<file path="src/rtl/switch_pkt_tx.sv">
// Byte-serial packet transmitter for the switch ingress port: frames DA, SA,
// LEN, buffered payload and a trailing XOR FCS under ready/valid flow control.
//
// state | meaning
// IDLE  | waiting for start; header accepted on start && start_ready
// DA    | presenting destination address (tx_sop)
// SA    | presenting source address
// LEN   | presenting payload length
// PAY   | presenting FIFO head; stalls with underrun while FIFO is empty
// FCS   | presenting XOR accumulator (tx_eop)
// GAP   | GAP idle cycles before the next start is accepted
module switch_pkt_tx #(
  parameter int DEPTH = 8,
  parameter int GAP   = 2
) (
  input  logic       clk,
  input  logic       reset,
  input  logic       start,
  output logic       start_ready,
  input  logic [7:0] da,
  input  logic [7:0] sa,
  input  logic [7:0] len,
  input  logic       pay_valid,
  input  logic [7:0] pay_data,
  output logic       pay_ready,
  output logic       tx_valid,
  output logic [7:0] tx_data,
  output logic       tx_sop,
  output logic       tx_eop,
  input  logic       tx_ready,
  output logic       busy,
  output logic       underrun,
  input  logic       scan_in0,
  input  logic       scan_en,
  input  logic       test_mode,
  output logic       scan_out0
);

  localparam int AW = $clog2(DEPTH);
  localparam int GW = (GAP > 1) ? $clog2(GAP) : 1;

  typedef enum logic [2:0] {S_IDLE, S_DA, S_SA, S_LEN, S_PAY, S_FCS, S_GAP} state_t;

  state_t          state, state_nxt;
  logic [7:0]      da_q, sa_q, len_q, acc, pay_cnt;
  logic [GW-1:0]   gap_cnt;
  logic [7:0]      mem [DEPTH];
  logic [AW-1:0]   wr_ptr, rd_ptr;
  logic [AW:0]     count;
  logic [7:0]      fifo_head;
  logic            fifo_empty, accept, xfer, push, pop;
  logic            unused_scan;

  assign unused_scan = ^{scan_in0, scan_en, test_mode};
  assign scan_out0   = 1'b0;

  assign fifo_empty  = (count == '0);
  assign fifo_head   = mem[rd_ptr];
  assign pay_ready   = (count != (AW+1)'(DEPTH));
  assign start_ready = (state == S_IDLE);
  assign busy        = (state != S_IDLE);
  assign underrun    = (state == S_PAY) && fifo_empty;
  assign accept      = start && start_ready;
  assign xfer        = tx_valid && tx_ready;
  assign push        = pay_valid && pay_ready;
  assign pop         = (state == S_PAY) && xfer;

  // Outputs depend only on state, latched header and FIFO flags/head.
  always_comb begin
    tx_valid = 1'b0;
    tx_data  = 8'h00;
    tx_sop   = 1'b0;
    tx_eop   = 1'b0;
    case (state)
      S_DA:  begin tx_valid = 1'b1; tx_data = da_q; tx_sop = 1'b1; end
      S_SA:  begin tx_valid = 1'b1; tx_data = sa_q;  end
      S_LEN: begin tx_valid = 1'b1; tx_data = len_q; end
      S_PAY: begin
        tx_valid = !fifo_empty;
        tx_data  = fifo_empty ? 8'h00 : fifo_head;
      end
      S_FCS: begin tx_valid = 1'b1; tx_data = acc; tx_eop = 1'b1; end
      default: ;
    endcase
  end

  always_comb begin
    state_nxt = state;
    case (state)
      S_IDLE: if (accept) state_nxt = S_DA;
      S_DA:   if (xfer) state_nxt = S_SA;
      S_SA:   if (xfer) state_nxt = S_LEN;
      S_LEN:  if (xfer) state_nxt = (len_q == 8'd0) ? S_FCS : S_PAY;
      S_PAY:  if (xfer && (pay_cnt + 8'd1 == len_q)) state_nxt = S_FCS;
      S_FCS:  if (xfer) state_nxt = (GAP == 0) ? S_IDLE : S_GAP;
      S_GAP:  if (gap_cnt == '0) state_nxt = S_IDLE;
      default: state_nxt = S_IDLE;
    endcase
  end

  always_ff @(posedge clk or negedge reset) begin
    if (!reset) state <= S_IDLE;
    else        state <= state_nxt;
  end

  always_ff @(posedge clk or negedge reset) begin
    if (!reset) begin
      da_q    <= '0;
      sa_q    <= '0;
      len_q   <= '0;
      acc     <= '0;
      pay_cnt <= '0;
      gap_cnt <= '0;
    end else begin
      if (accept) begin
        da_q    <= da;
        sa_q    <= sa;
        len_q   <= len;
        acc     <= da ^ sa ^ len;
        pay_cnt <= '0;
      end else if (pop) begin
        acc     <= acc ^ fifo_head;
        pay_cnt <= pay_cnt + 8'd1;
      end
      if ((state == S_FCS) && xfer)
        gap_cnt <= GW'(GAP - 1);
      else if ((state == S_GAP) && (gap_cnt != '0))
        gap_cnt <= gap_cnt - 1'b1;
    end
  end

  // Storage is not reset; occupancy and pointers define validity.
  always_ff @(posedge clk) begin
    if (push) mem[wr_ptr] <= pay_data;
  end

  always_ff @(posedge clk or negedge reset) begin
    if (!reset) begin
      wr_ptr <= '0;
      rd_ptr <= '0;
      count  <= '0;
    end else begin
      if (push) wr_ptr <= wr_ptr + 1'b1;
      if (pop)  rd_ptr <= rd_ptr + 1'b1;
      case ({push, pop})
        2'b10:   count <= count + 1'b1;
        2'b01:   count <= count - 1'b1;
        default: count <= count;
      endcase
    end
  end

endmodule

</file>
<file path="config.mk">
export PLATFORM = ihp-sg13g2
export DESIGN_NAME = switch_pkt_tx
export DESIGN_NICKNAME = d
export VERILOG_FILES = /design/src/rtl/switch_pkt_tx.sv
export SDC_FILE = /design/constraint.sdc
export NUM_CORES = 1
export LEC_CHECK = 0
export BUFFER_PORTS_ARGS = -buffer_cell sg13g2_buf_2
export CORE_AREA = 18 18 165 168
export CTS_CLUSTER_DIAMETER = 200
export DETAILED_ROUTE_END_ITERATION = 16
export DIE_AREA = 0 0 183 186
export PLACE_DENSITY = 0.8
export SLEW_MARGIN = 20
export SYNTH_ARGS = -nofsm -noshare
export SYNTH_HDL_FRONTEND = slang
export SYNTH_SLANG_ARGS = --single-unit
</file>
<file path="constraint.sdc">
create_clock -name clk -period 1.8 [get_ports clk]
set_clock_uncertainty 0.05 [all_clocks]
set_input_delay 0.18 -clock clk [delete_from_list [all_inputs] [get_ports clk]]
set_output_delay 0.18 -clock clk [all_outputs]
set_load 0.005 [all_outputs]
</file>
== After elaboration in Yosys (flattened, before gate mapping) ==
Memory sizes are Yosys's and may differ from the RTL's.
Index checks and enable logic that the tools add are counted.
Widths: inputs -> output; s select.

* Bits in registers: 54
* Bits in latches: 0
* Memory bits (writable): 64
* ROM bits: 0
* Bits of input ports: 40
* Output and inout port bits: 16
* Logic and storage cells: 78
* Memories kept: 1

* Add/sub/neg operators: 6
* Multipliers: 0
* Divide/modulo/power cells: 0
* Order comparisons: 0
* Equal/unequal tests: 17
* Shifts and indexed selects: 0
* Mux-type cells: 23
* Bitwise logic cells: 3
* Reductions and logical operators: 18

{| class="wikitable"
|+ Memory list
! memory !! words !! width !! read ports !! clocked after Yosys merged registers in !! write ports !! RTL line !! text
|-
| mem || 8 || 8 || 1 || 0 || 1 || 47 || <nowiki>logic [7:0] mem [DEPTH];</nowiki>
|}

{| class="wikitable"
|+ Operators with widths
! operator !! count
|-
| $mux 8 || 5
|-
| $pmux 8 s5 || 1
|-
| $xor 8x8->8 || 3
|-
| $mux 3 || 7
|-
| $pmux 3 s7 || 1
|-
| $ne 2x2->1 const B || 5
|-
| $eq 3x3->1 const B || 3
|-
| $add 8x1->8 const B || 1
|-
| $eq 8x8->1 || 1
|-
| $logic_and 1x1->1 || 8
|-
| $logic_not 8->1 || 1
|-
| $pmux 4 s2 || 1
|-
| $mux 1 || 7
|-
| $reduce_and 7->1 || 1
|-
| $add 3x1->3 const B || 2
|-
| $eq 3x2->1 const B || 2
|-
| $reduce_bool 2->1 || 3
|-
| $add 4x1->4 const B || 1
|-
| $logic_not 4->1 || 1
|-
| $ne 2x1->1 const B || 2
|-
| $ne 4x4->1 const B || 1
|-
| $reduce_or 4->1 || 1
|-
| $sub 4x1->4 const B || 1
|-
| $eq 3x1->1 const B || 1
|-
| 7 further kinds || 7
|}

== Logic depth before layout (Yosys ltp) ==
Gate-level depths: netlist of run 1.

* Depth after elaboration: 7
* Depth in mapped cells: 9
* Gate-level depth less buffers: 6

== Least setup slack after synthesis of run 1 ==
Ideal clock, no wire load.

* Kind: reg-to-reg
* Start: register count[0]
* End: register pay_cnt[7]
* Library setup time: 0.117 ns
* Data arrival time: 1.096 ns
* Required time: 1.633 ns
* Slack: 0.537 ns
* Cell stages (with the launch flop): 10
* Buffers on the path: 3
* Period minus slack after synthesis: 1.263 ns
* Cell sequence: dfrbpq_1 -> buf_16 -> or4_1 -> and3_1 -> buf_8 -> nand2_2 -> and2_1 -> buf_8 -> a21o_1 -> a21o_1

* Word-level cells in the longest chain between the ends: 6

{| class="wikitable"
|+ Ends and longest elaborated chain
! what !! RTL line !! text
|-
| start, declared || 49 || <nowiki>logic [AW:0] count;</nowiki>
|-
| start signal, assigned || 146 || <nowiki>2'b10: count <= count + 1'b1;</nowiki>
|-
| start signal, assigned || 147 || <nowiki>2'b01: count <= count - 1'b1;</nowiki>
|-
| start signal, assigned || 148 || <nowiki>default: count <= count;</nowiki>
|-
| $logic_not 4->1 || 57 || <nowiki>assign fifo_empty = (count == '0);</nowiki>
|-
| $logic_not 1->1 || 79 || <nowiki>tx_valid = !fifo_empty;</nowiki>
|-
| $pmux 1 s2 || 74 || <nowiki>case (state)</nowiki>
|-
| $logic_and 1x1->1 || 64 || <nowiki>assign xfer = tx_valid && tx_ready;</nowiki>
|-
| $logic_and 1x1->1 || 66 || <nowiki>assign pop = (state == S_PAY) && xfer;</nowiki>
|-
| $reduce_bool 2->1 (no source line) || - ||
|-
| end signal, assigned || 123 || <nowiki>pay_cnt <= pay_cnt + 8'd1;</nowiki>
|-
| end, declared || 45 || <nowiki>logic [7:0] da_q, sa_q, len_q, acc, pay_cnt;</nowiki>
|}

Every way passes these cells.
A chain may end at the register's enable or synchronous reset.

== Worst setup path after layout of run 1 ==
* Start: register rd_ptr[0]
* End: output port tx_data[3]

* Word-level cells in the longest chain between the ends: 3

{| class="wikitable"
|+ Ends and longest elaborated chain
! what !! RTL line !! text
|-
| start, declared || 48 || <nowiki>logic [AW-1:0] wr_ptr, rd_ptr;</nowiki>
|-
| start signal, assigned || 144 || <nowiki>if (pop) rd_ptr <= rd_ptr + 1'b1;</nowiki>
|-
| $mem_v2 8x8 || - ||
|-
| $mux 8 || 80 || <nowiki>tx_data = fifo_empty ? 8'h00 : fifo_head;</nowiki>
|-
| $pmux 8 s5 || 74 ||
|-
| end, declared || 27 || <nowiki>output logic [7:0] tx_data,</nowiki>
|}

Every way passes these cells.

==> flow_summary.json, run 1 <==
{
  "cts_root_buffer": "buf_8",
  "r2r_end": "mem[7][6]$_DFFE_PP_",
  "max_freq_mhz": 581,
  "area_growth_pct": 21.4,
  "rrSetupSlack_ns": 0.16,
  "criticalPathCategory": "flip-flop to output pin",
  "drive_gt1_share_pct": 15.9,
  "post-route-period-util_pct": 95.7,
  "crit_required_ns": 1.57,
  "yosys.area.top_type": "dfrbpq_1",
  "synth_cells": 551,
  "min_path_type": "primary input to flip-flop",
  "relSlewSlack_pct": 77.7,
  "num_vias": 4735,
  "maxSlewViolCount": 0,
  "routedWlPerCell_microns": 29.3,
  "rr_worst_depth": 5,
  "synth.top_cells.by_area": "dfrbpq_1, mux2_1, mux4_1",
  "firstDrtPassIters": 4,
  "post-route-drc-count": 0,
  "clock_latency_ns": 0.36,
  "die_w_microns": 183,
  "grt_overflow": 0,
  "worstPathMaxFanout": 5,
  "multi_input_area_sq_um": 4920,
  "synth_warnings": 1,
  "r2r-start": "count[1]$_DFFE_PN0P_",
  "cts_tree": "built",
  "die_area_sq_um": 34000,
  "antenna_found_initial": 0,
  "hold_path.startpoint": "pay_data[1]",
  "fin_tns_setup_ns": 0,
  "synth_area_sq_um": 11600,
  "num_antenna_cells": 0,
  "crit_arrival_ns": 1.49,
  "drt_wl_total_microns": 21700,
  "dp_hpwl_microns": 14800,
  "grt_usage_pct": 8.74,
  "startpoint": "rd_ptr[0]$_DFFE_PN0P_",
  "final_nets": 774,
  "final_common_cell": "dfrbpq_1",
  "initial_core_util_pct": 53.9,
  "max-vdd-ir-drop_mv": 11.8,
  "violations": "fanout limit",
  "drv_fanout": 1,
  "detail-route-antenna-nets": 0,
  "metal3WireLength_microns": 9010,
  "cp-start-kind": "flip-flop",
  "setup_viol": 0,
  "clkSinkCount": 118,
  "min_period_ns": 1.72,
  "synthDistinctLibCells": 36,
  "wl_metal2_microns": 12000,
  "status": "finished, violations left",
  "cap_violations": 0,
  "regArea_sq_um": 5780,
  "grt_pass1_wl_microns": 33700,
  "fillCellCount": 933,
  "holdPathStages": 2,
  "globalplace.congestion": 0.464,
  "h-tree-depth": 5,
  "synth_top_area_share_pct": 49.7,
  "metal4_length_microns": 736,
  "finalHoldViolCount": 0,
  "clockBufferDepth": 3,
  "num_rows": 39,
  "core_sq_um": 21600,
  "path_clk_slew_ns": 0.02,
  "dieHeight_microns": 186,
  "ys_seq_area_share_pct": 49.7,
  "utilization_pct": 65.4,
  "powerDensity_nw_per_um2": 919,
  "numPortBuffers": 51,
  "grt_max_degree": 17,
  "final_cell_mix": "dfrbpq_1, mux2_1, tiehi, buf_2, buf_1",
  "worstSetupEndpointType": "output pin",
  "well_tap_count": 0,
  "max_slew.worst_pin.slew_ns": 0.559,
  "drt-initial-drc-count": 334,
  "ios": 56,
  "grt_pass1_vias": 4881,
  "synth_seq_cells": 118,
  "cts_buffers": 49,
  "vias_per_cell": 6.38,
  "p_leak_nw": 595,
  "rsz0062_at_grt": "no",
  "hold_end": "mem[7][1]$_DFFE_PP_",
  "syn_area_per_cell_sq_um": 21.1
}
==> what timing repair did <==
action	in CTS	in global routing
hold buffers	26	0
endpoints found under the setup margin	5	6
resized for setup	2	6
endpoints found under the hold margin	32	0
setup buffers	0	3
pin swaps	0	2
==> through the flow <==
| stage | cells | area (sq um) | power, W | worst slack [ns] | hold WS [ns] |
|---|---|---|---|---|---|
| global placement | 654 | 12100 | 0.00892 | 0.258 | 0.246 |
| floorplan | 614 | 12100 | 0.00838 | 0.537 | 0.224 |
| finish | 742 | 14100 | 0.0130 | 0.0781 | 0.0200 |
| global route | 742 | 14100 | 0.0135 | 0.00767 | 0.00268 |
| CTS | 739 | 14100 | 0.0129 | 0.0199 | 0.00221 |
| detailed placement | 654 | 12100 | 0.00906 | 0.195 | 0.249 |
==> cell families after synthesis <==
group                     Yosys count  synth area share (%)
and+or+nand+nor                   131                  10.2
DFF                               118                  49.7
muxes                             114                  20.7
AOI/OAI and AO/OA                  74                  6.49
buffers and inverters              73                  7.91
xor gates and xnor gates           39                  4.87
other                               2                 0.125
==> layout make-up <==
| cell class | instances | area share (%) |
|---|---|---|
| inverters | 16 | 0.643 |
| clock inverters | 10 | 0.386 |
| tie cells | 65 | 3.34 |
| clock buffers | 49 | 10.7 |
| flip-flops and latches | 118 | 41.0 |
| repair buffers | 126 | 9.12 |
| multi-input cells | 358 | 34.9 |
==> cell usage after synthesis, drive strengths merged <==
library cell  count
a21o              5
a21oi            27
a221oi            8
a22oi            12
and2             11
and3              7
buf              57
dfrbpq          118
inv              16
mux2             97
mux4             17
nand2            24
nand2b            6
nand3            12
nand4             6
nor2             27
nor2b            17
nor3             10
nor4              2
o21ai            22
or2               3
or3               3
or4               3
tiehi             1
tielo             1
xnor2            30
xor2              9
==> worst max path at each step <==
stage | endpoint | cells past startpoint
after floorplan | pay_cnt[7]$_DFFE_PN0P_ | 9
after global placement | mem[7][5]$_DFFE_PP_ | 5
after detailed placement | mem[7][0]$_DFFE_PP_ | 5
after CTS | tx_data[3] | 6
after global routing | tx_data[3] | 6
final | tx_data[3] | 6
==> metal layers <==
layer | share of wire (%) | vias to the layer above | global-route usage [%]
Metal3 | 41 | 134 | 12.7
Metal2 | 55 | 2242 | 23.6
Metal4 | 3.4 | 0 | 0
Metal5 | 0 | - | 0
Metal1 | - | 2359 | -
==> sequential cells by signal (all words and copies together) (netlist names) <==
register,flops
wr_ptr,3
acc,8
pay_cnt,8
sa_q,8
count,4
len_q,8
state,3
rd_ptr,3
mem,64
da_q,8
gap_cnt,1
==> worst max-delay path, cell delays in order (launching register included) <==
cell and delay [ns]:
dfrbpq_2 0.23, buf_1 0.14, mux4_1 0.25, mux2_1 0.17, a221oi_1 0.19, inv_1 0.06, buf_2 0.08
==> report_power, final <==
group | internal (W) | total (W) | switching (W)
registers | 0.00525 | 0.00587 | 0.000617
clock network | 0.00264 | 0.00371 | 0.00107
logic | 0.00192 | 0.00339 | 0.00147
total | 0.00981 | 0.0130 | 0.00315
Note: power is estimated with default switching activity, not from simulation.
==> run 2, diff against run 1 <==
ABC_AREA = 1   (was default)
ABC_CLOCK_PERIOD_IN_PS = 1800   (was default)
CORE_AREA = 18 18 160 163   (was 18 18 165 168)
DIE_AREA = 0 0 178 181   (was 0 0 183 186)
PLACE_DENSITY = 0.76   (was 0.8)
==> flow_summary.json, run 2 <==
{
  "clockBufferDepth": 3,
  "num_rows": 38,
  "drive_gt1_share_pct": 17.1,
  "powerDensity_nw_per_um2": 900,
  "relSlewSlack_pct": 85.0,
  "synthFlopType": "dfrbpq_1",
  "ios": 56,
  "clock_latency_ns": 0.37,
  "clkSinkCount": 118,
  "num_vias": 5088,
  "wl_metal2_microns": 11900,
  "vias_per_cell": 6.08,
  "setup_viol": 0,
  "synth.top_cells.by_area": "dfrbpq_1, mux2_1, o21ai_1",
  "syn_area_per_cell_sq_um": 17.5,
  "yosys.area.top_type": "dfrbpq_1",
  "num_antenna_cells": 0,
  "die_area_sq_um": 32200,
  "ys_seq_area_share_pct": 53.0,
  "pre_cts_slack_ns": 0.194,
  "detail-route-antenna-nets": 0,
  "crit_required_ns": 1.57,
  "synth_commonest_cells": "dfrbpq_1, nand2_1, mux2_1, o21ai_1, inv_1",
  "numPortBuffers": 51,
  "h-tree-depth": 5,
  "criticalPathCategory": "flip-flop to output pin",
  "grt_overflow": 0,
  "metal4_length_microns": 1280,
  "drv_fanout": 1,
  "antenna_found_initial": 0,
  "drt-initial-drc-count": 356,
  "post-route-period-util_pct": 94.2,
  "well_tap_count": 0,
  "synth.most_common_cell": "dfrbpq_1",
  "final_nets": 869,
  "cts_root_buffer": "buf_8",
  "grt_usage_pct": 9.41,
  "drt_wl_total_microns": 22100,
  "cts_tree": "built",
  "finalHoldViolCount": 0,
  "cts_buffers": 49,
  "crit_arrival_ns": 1.47,
  "final_common_cell": "dfrbpq_1",
  "worstSetupEndpointType": "output pin",
  "worstPathMaxFanout": 8,
  "final_cell_mix": "dfrbpq_1, nand2_1, mux2_1, o21ai_1, tiehi",
  "maxSlewViolCount": 0,
  "post-route-drc-count": 0,
  "grt_pass1_vias": 5222,
  "grt_max_degree": 17,
  "setup_slack_ns": 0.104,
  "synth_warnings": 1,
  "cap_violations": 0,
  "die_w_microns": 178,
  "rsz0062_at_grt": "no",
  "synth_area_sq_um": 10900,
  "path_clk_slew_ns": 0.02,
  "min_path_type": "primary input to flip-flop",
  "globalplace.congestion": 0.454,
  "dieHeight_microns": 181,
  "fin_tns_setup_ns": 0,
  "regMostFlops": "mem",
  "status": "finished, violations left",
  "area_growth_pct": 28.5,
  "min_period_ns": 1.70,
  "p_leak_nw": 510,
  "largest_register_ffs": 64,
  "routedWlPerCell_microns": 26.5,
  "metal3WireLength_microns": 8940,
  "dp_hpwl_microns": 15400,
  "firstDrtPassIters": 4,
  "grt_pass1_wl_microns": 35300,
  "synthDistinctLibCells": 31,
  "synth_cells": 623,
  "power.total_w": 0.0126,
  "max_freq_mhz": 590,
  "synth_seq_cells": 118,
  "core_sq_um": 20300,
  "max-vdd-ir-drop_mv": 8.03,
  "cp-start-kind": "flip-flop",
  "max_slew.worst_pin.slew_ns": 0.376,
  "synth_top_area_share_pct": 53.0,
  "initial_core_util_pct": 53.6,
  "violations": "fanout limit"
}
## run 2: routing by layer
metal / global-route usage [%] / share of wire, %
Metal2: 24.5 / 54
Metal5: 0 / 0.068
Metal4: 0.644 / 5.8
Metal3: 13.6 / 40
## run 2: power breakdown
part | internal (W) | total, W | switching, W
Combinational | 0.00148 | 0.00315 | 0.00167
Clock | 0.00264 | 0.00369 | 0.00105
Sequential | 0.00523 | 0.00576 | 0.000539
Total | 0.00935 | 0.0126 | 0.00326
## run 2: path summary, 6_finish.rpt
path / start / slack, ns / end / depth (start not counted)
setup / recovery: rd_ptr[0]$_DFFE_PN0P_ / 0.10 / tx_data[1] / 9
max in group asynchronous: reset / 0.76 / wr_ptr[1]$_DFFE_PN0P_ / 4
min in group asynchronous: reset / 0.34 / acc[5]$_DFFE_PN0P_ / 2
hold reg to reg: mem[1][7]$_DFFE_PP_ / 0.25 / mem[1][7]$_DFFE_PP_ / 2
hold / removal: pay_data[0] / 0.02 / mem[4][0]$_DFFE_PP_ / 3
setup reg to reg: state[1]$_DFFE_PN0P_ / 0.20 / count[2]$_DFFE_PN0P_ / 10
## run 2: cell families after synthesis
kind of cell,share of synthesized area (%)
compound gates,12.5
buf+inv,5.97
simple gates,13.2
xor+xnor,3.46
mux,11.6
flops,53.0
other cells,0.133
## run 2: worst max-delay path, stage by stage (launching register included)
cell,delay (ns)
dfrbpq_2,0.23
buf_8,0.10
buf_4,0.09
buf_4,0.10
a21oi_1,0.10
o21ai_1,0.09
nand3_1,0.07
nand2_2,0.09
o21ai_1,0.14
buf_2,0.11
## run 2: layout make-up
type	count	area, sq um
timing repair buffer	131	1400
clock inverter	10	54.4
clock buffer	49	1500
sequential	118	5790
multi-input combinational	411	4490
inverter	53	303
fill	917	6330
tie	65	472
## run 2: through the flow
stage	hold WS, ns	utilization (%)	cell area, sq um	instances
3_5_place_dp	0.241	58.0	11800	741
2_1_floorplan	0.218	-	11400	686
3_3_place_gp	0.232	58.0	11800	741
4_1_cts	0.00905	68.4	13900	832
6_report	0.0214	68.9	14000	837
5_1_grt	0.0273	68.9	14000	837
## run 2: repair_timing
action | 4_1_cts | 5_1_grt
setup buffers | 0 | 5
pin swaps | 3 | 5
gates cloned | 0 | 0
hold buffers | 32 | 0
resized for setup | 13 | 16
endpoints found under the setup margin | 8 | 8
endpoints found under the hold margin | 43 | 0
==> run 3, diff against run 2 <==
--- a/config.mk
+++ b/config.mk
@@ -9,3 +9,3 @@
 export ABC_CLOCK_PERIOD_IN_PS = 1800
-export BUFFER_PORTS_ARGS = -buffer_cell sg13g2_buf_2
+export BUFFER_PORTS_ARGS = -buffer_cell sg13g2_buf_1
 export CORE_AREA = 18 18 160 163
--- a/constraint.sdc
+++ b/constraint.sdc
@@ -4,2 +4,2 @@
 set_output_delay 0.18 -clock clk [all_outputs]
-set_load 0.005 [all_outputs]
+set_load 0.01 [all_outputs]
==> flow_summary.json, run 3 (same netlist as run 2, synthesis figures left out) <==
{
  "status": "finished, violations left",
  "violations": "fanout limit",
  "max_slew.worst_pin.slew_ns": 0.399,
  "firstDrtPassIters": 4,
  "min_path_type": "primary input to flip-flop",
  "multi_input_area_sq_um": 4480,
  "die_area_sq_um": 32200,
  "criticalPathCategory": "flip-flop to output pin",
  "grt_overflow": 0,
  "drive_gt1_share_pct": 11.5,
  "detail-route-antenna-nets": 0,
  "min_period_ns": 1.70,
  "max_freq_mhz": 587,
  "crit_arrival_ns": 1.47,
  "worstSetupEndpointType": "output pin",
  "hold_end": "len_q[1]$_DFFE_PN0P_",
  "drv_fanout": 1,
  "die_w_microns": 178,
  "clockBufferDepth": 3,
  "r2r-start": "state[2]$_DFFE_PN0P_",
  "core_sq_um": 20300,
  "dpl_cell_area_sq_um": 11700,
  "num_rows": 38,
  "largest_register_ffs": 64,
  "post-route-period-util_pct": 94.7,
  "rrSetupSlack_ns": 0.14,
  "metal3WireLength_microns": 9210,
  "well_tap_count": 0,
  "grt_pass1_vias": 5129,
  "maxSlewViolCount": 0,
  "cts_root_buffer": "buf_8",
  "dieHeight_microns": 181,
  "num_vias": 5013,
  "dp_hpwl_microns": 15100,
  "cp-start-kind": "flip-flop",
  "drt_wl_total_microns": 21900,
  "finalHoldWorstSlack_ns": 0.0270,
  "relSlewSlack_pct": 84.1,
  "clock_latency_ns": 0.36,
  "cts_buffers": 49,
  "drt-initial-drc-count": 207,
  "path_clk_slew_ns": 0.02,
  "crit_required_ns": 1.57,
  "hold_path.startpoint": "len[1]",
  "metal4_length_microns": 749,
  "p_leak_nw": 523,
  "fin_area_sq_um": 13800,
  "regMostFlops": "mem",
  "rsz0062_at_grt": "yes",
  "holdPathStages": 2,
  "powerDensity_nw_per_um2": 912,
  "max-vdd-ir-drop_mv": 12.9,
  "ios": 56,
  "h-tree-depth": 5,
  "vias_per_cell": 6.00,
  "final_nets": 867,
  "area_growth_pct": 26.8,
  "grt_max_degree": 17,
  "rr_worst_depth": 10,
  "initial_core_util_pct": 53.6,
  "worstPathMaxFanout": 8,
  "finalHoldViolCount": 0,
  "post-route-drc-count": 0,
  "globalplace.congestion": 0.455,
  "cap_violations": 0,
  "setup_viol": 0,
  "wl_metal2_microns": 11900,
  "clkSinkCount": 118,
  "fillCellCount": 895,
  "num_antenna_cells": 0,
  "r2r_end": "acc[5]$_DFFE_PN0P_",
  "antenna_found_initial": 0,
  "grt_usage_pct": 9.21,
  "numPortBuffers": 51,
  "routedWlPerCell_microns": 26.2,
  "final_cell_mix": "dfrbpq_1, buf_1, nand2_1, mux2_1, o21ai_1",
  "regArea_sq_um": 5790,
  "final_common_cell": "dfrbpq_1",
  "grt_pass1_wl_microns": 34300,
  "startpoint": "state[0]$_DFFE_PN0P_",
  "cts_tree": "built"
}
## run 3: metrics by stage
step            TNS [ns]  total power [W]  util, %  instances  worst slack [ns]
6_report               0           0.0126     68.0        835            0.0954
5_1_grt          -0.0211           0.0132     68.0        835           -0.0211
4_1_cts        -0.000363           0.0125     67.2        823         -0.000363
3_5_place_dp           0          0.00866     57.6        742             0.164
3_3_place_gp           0          0.00851     57.6        742             0.201
2_1_floorplan          0          0.00778        -        686             0.535
## run 3: worst max-delay path by stage
stage          cells after the start  slack [ns]              endpoint
4_1_cts                            8     -0.0004            tx_data[6]
3_3_place_gp                       8        0.20            tx_data[2]
3_5_place_dp                       8        0.16            tx_data[2]
2_1_floorplan                     10        0.54  count[2]$_DFFE_PN0P_
5_1_grt                            9       -0.02            tx_data[1]
6_report                           9         0.1            tx_data[1]
## run 3: worst max-delay path, cell delays in order, from the launching register on
cell      delay, ns
dfrbpq_2       0.22
inv_1          0.06
nor2_1         0.08
inv_1          0.08
nor2_1         0.11
buf_4          0.16
a22oi_1        0.10
and2_1         0.10
o21ai_1        0.06
buf_1          0.13
## run 3: area by class of cell
class                   instances  area share (%)
clock buffers                  49            10.9
clock inverters                10           0.394
inverters                      53            2.22
multi-input cells             411            32.4
flip-flops and latches        118            41.8
tie cells                      65            3.41
repair buffers                129            8.87
## run 3: what timing repair did
action                                  in CTS  in global routing
endpoints found under the hold margin       22                  0
hold buffers                                22                  0
pin swaps                                    0                  6
setup buffers                                0                 12
endpoints found under the setup margin       8                  8
resized for setup                           14                 18
## run 3: where the power goes
part	internal (W)	switching (W)
clock	0.00264	0.00104
sequential	0.00523	0.000528
combinational	0.00145	0.00172
## run 3: routing by layer
layer | GRT usage (%) | part of all wire (%) | up-vias
Metal1 | - | - | 2563
Metal2 | 23.7 | 55 | 2335
Metal3 | 14.0 | 42 | 115
Metal4 | 0.0411 | 3.4 | 0
Metal5 | 0 | 0 | -
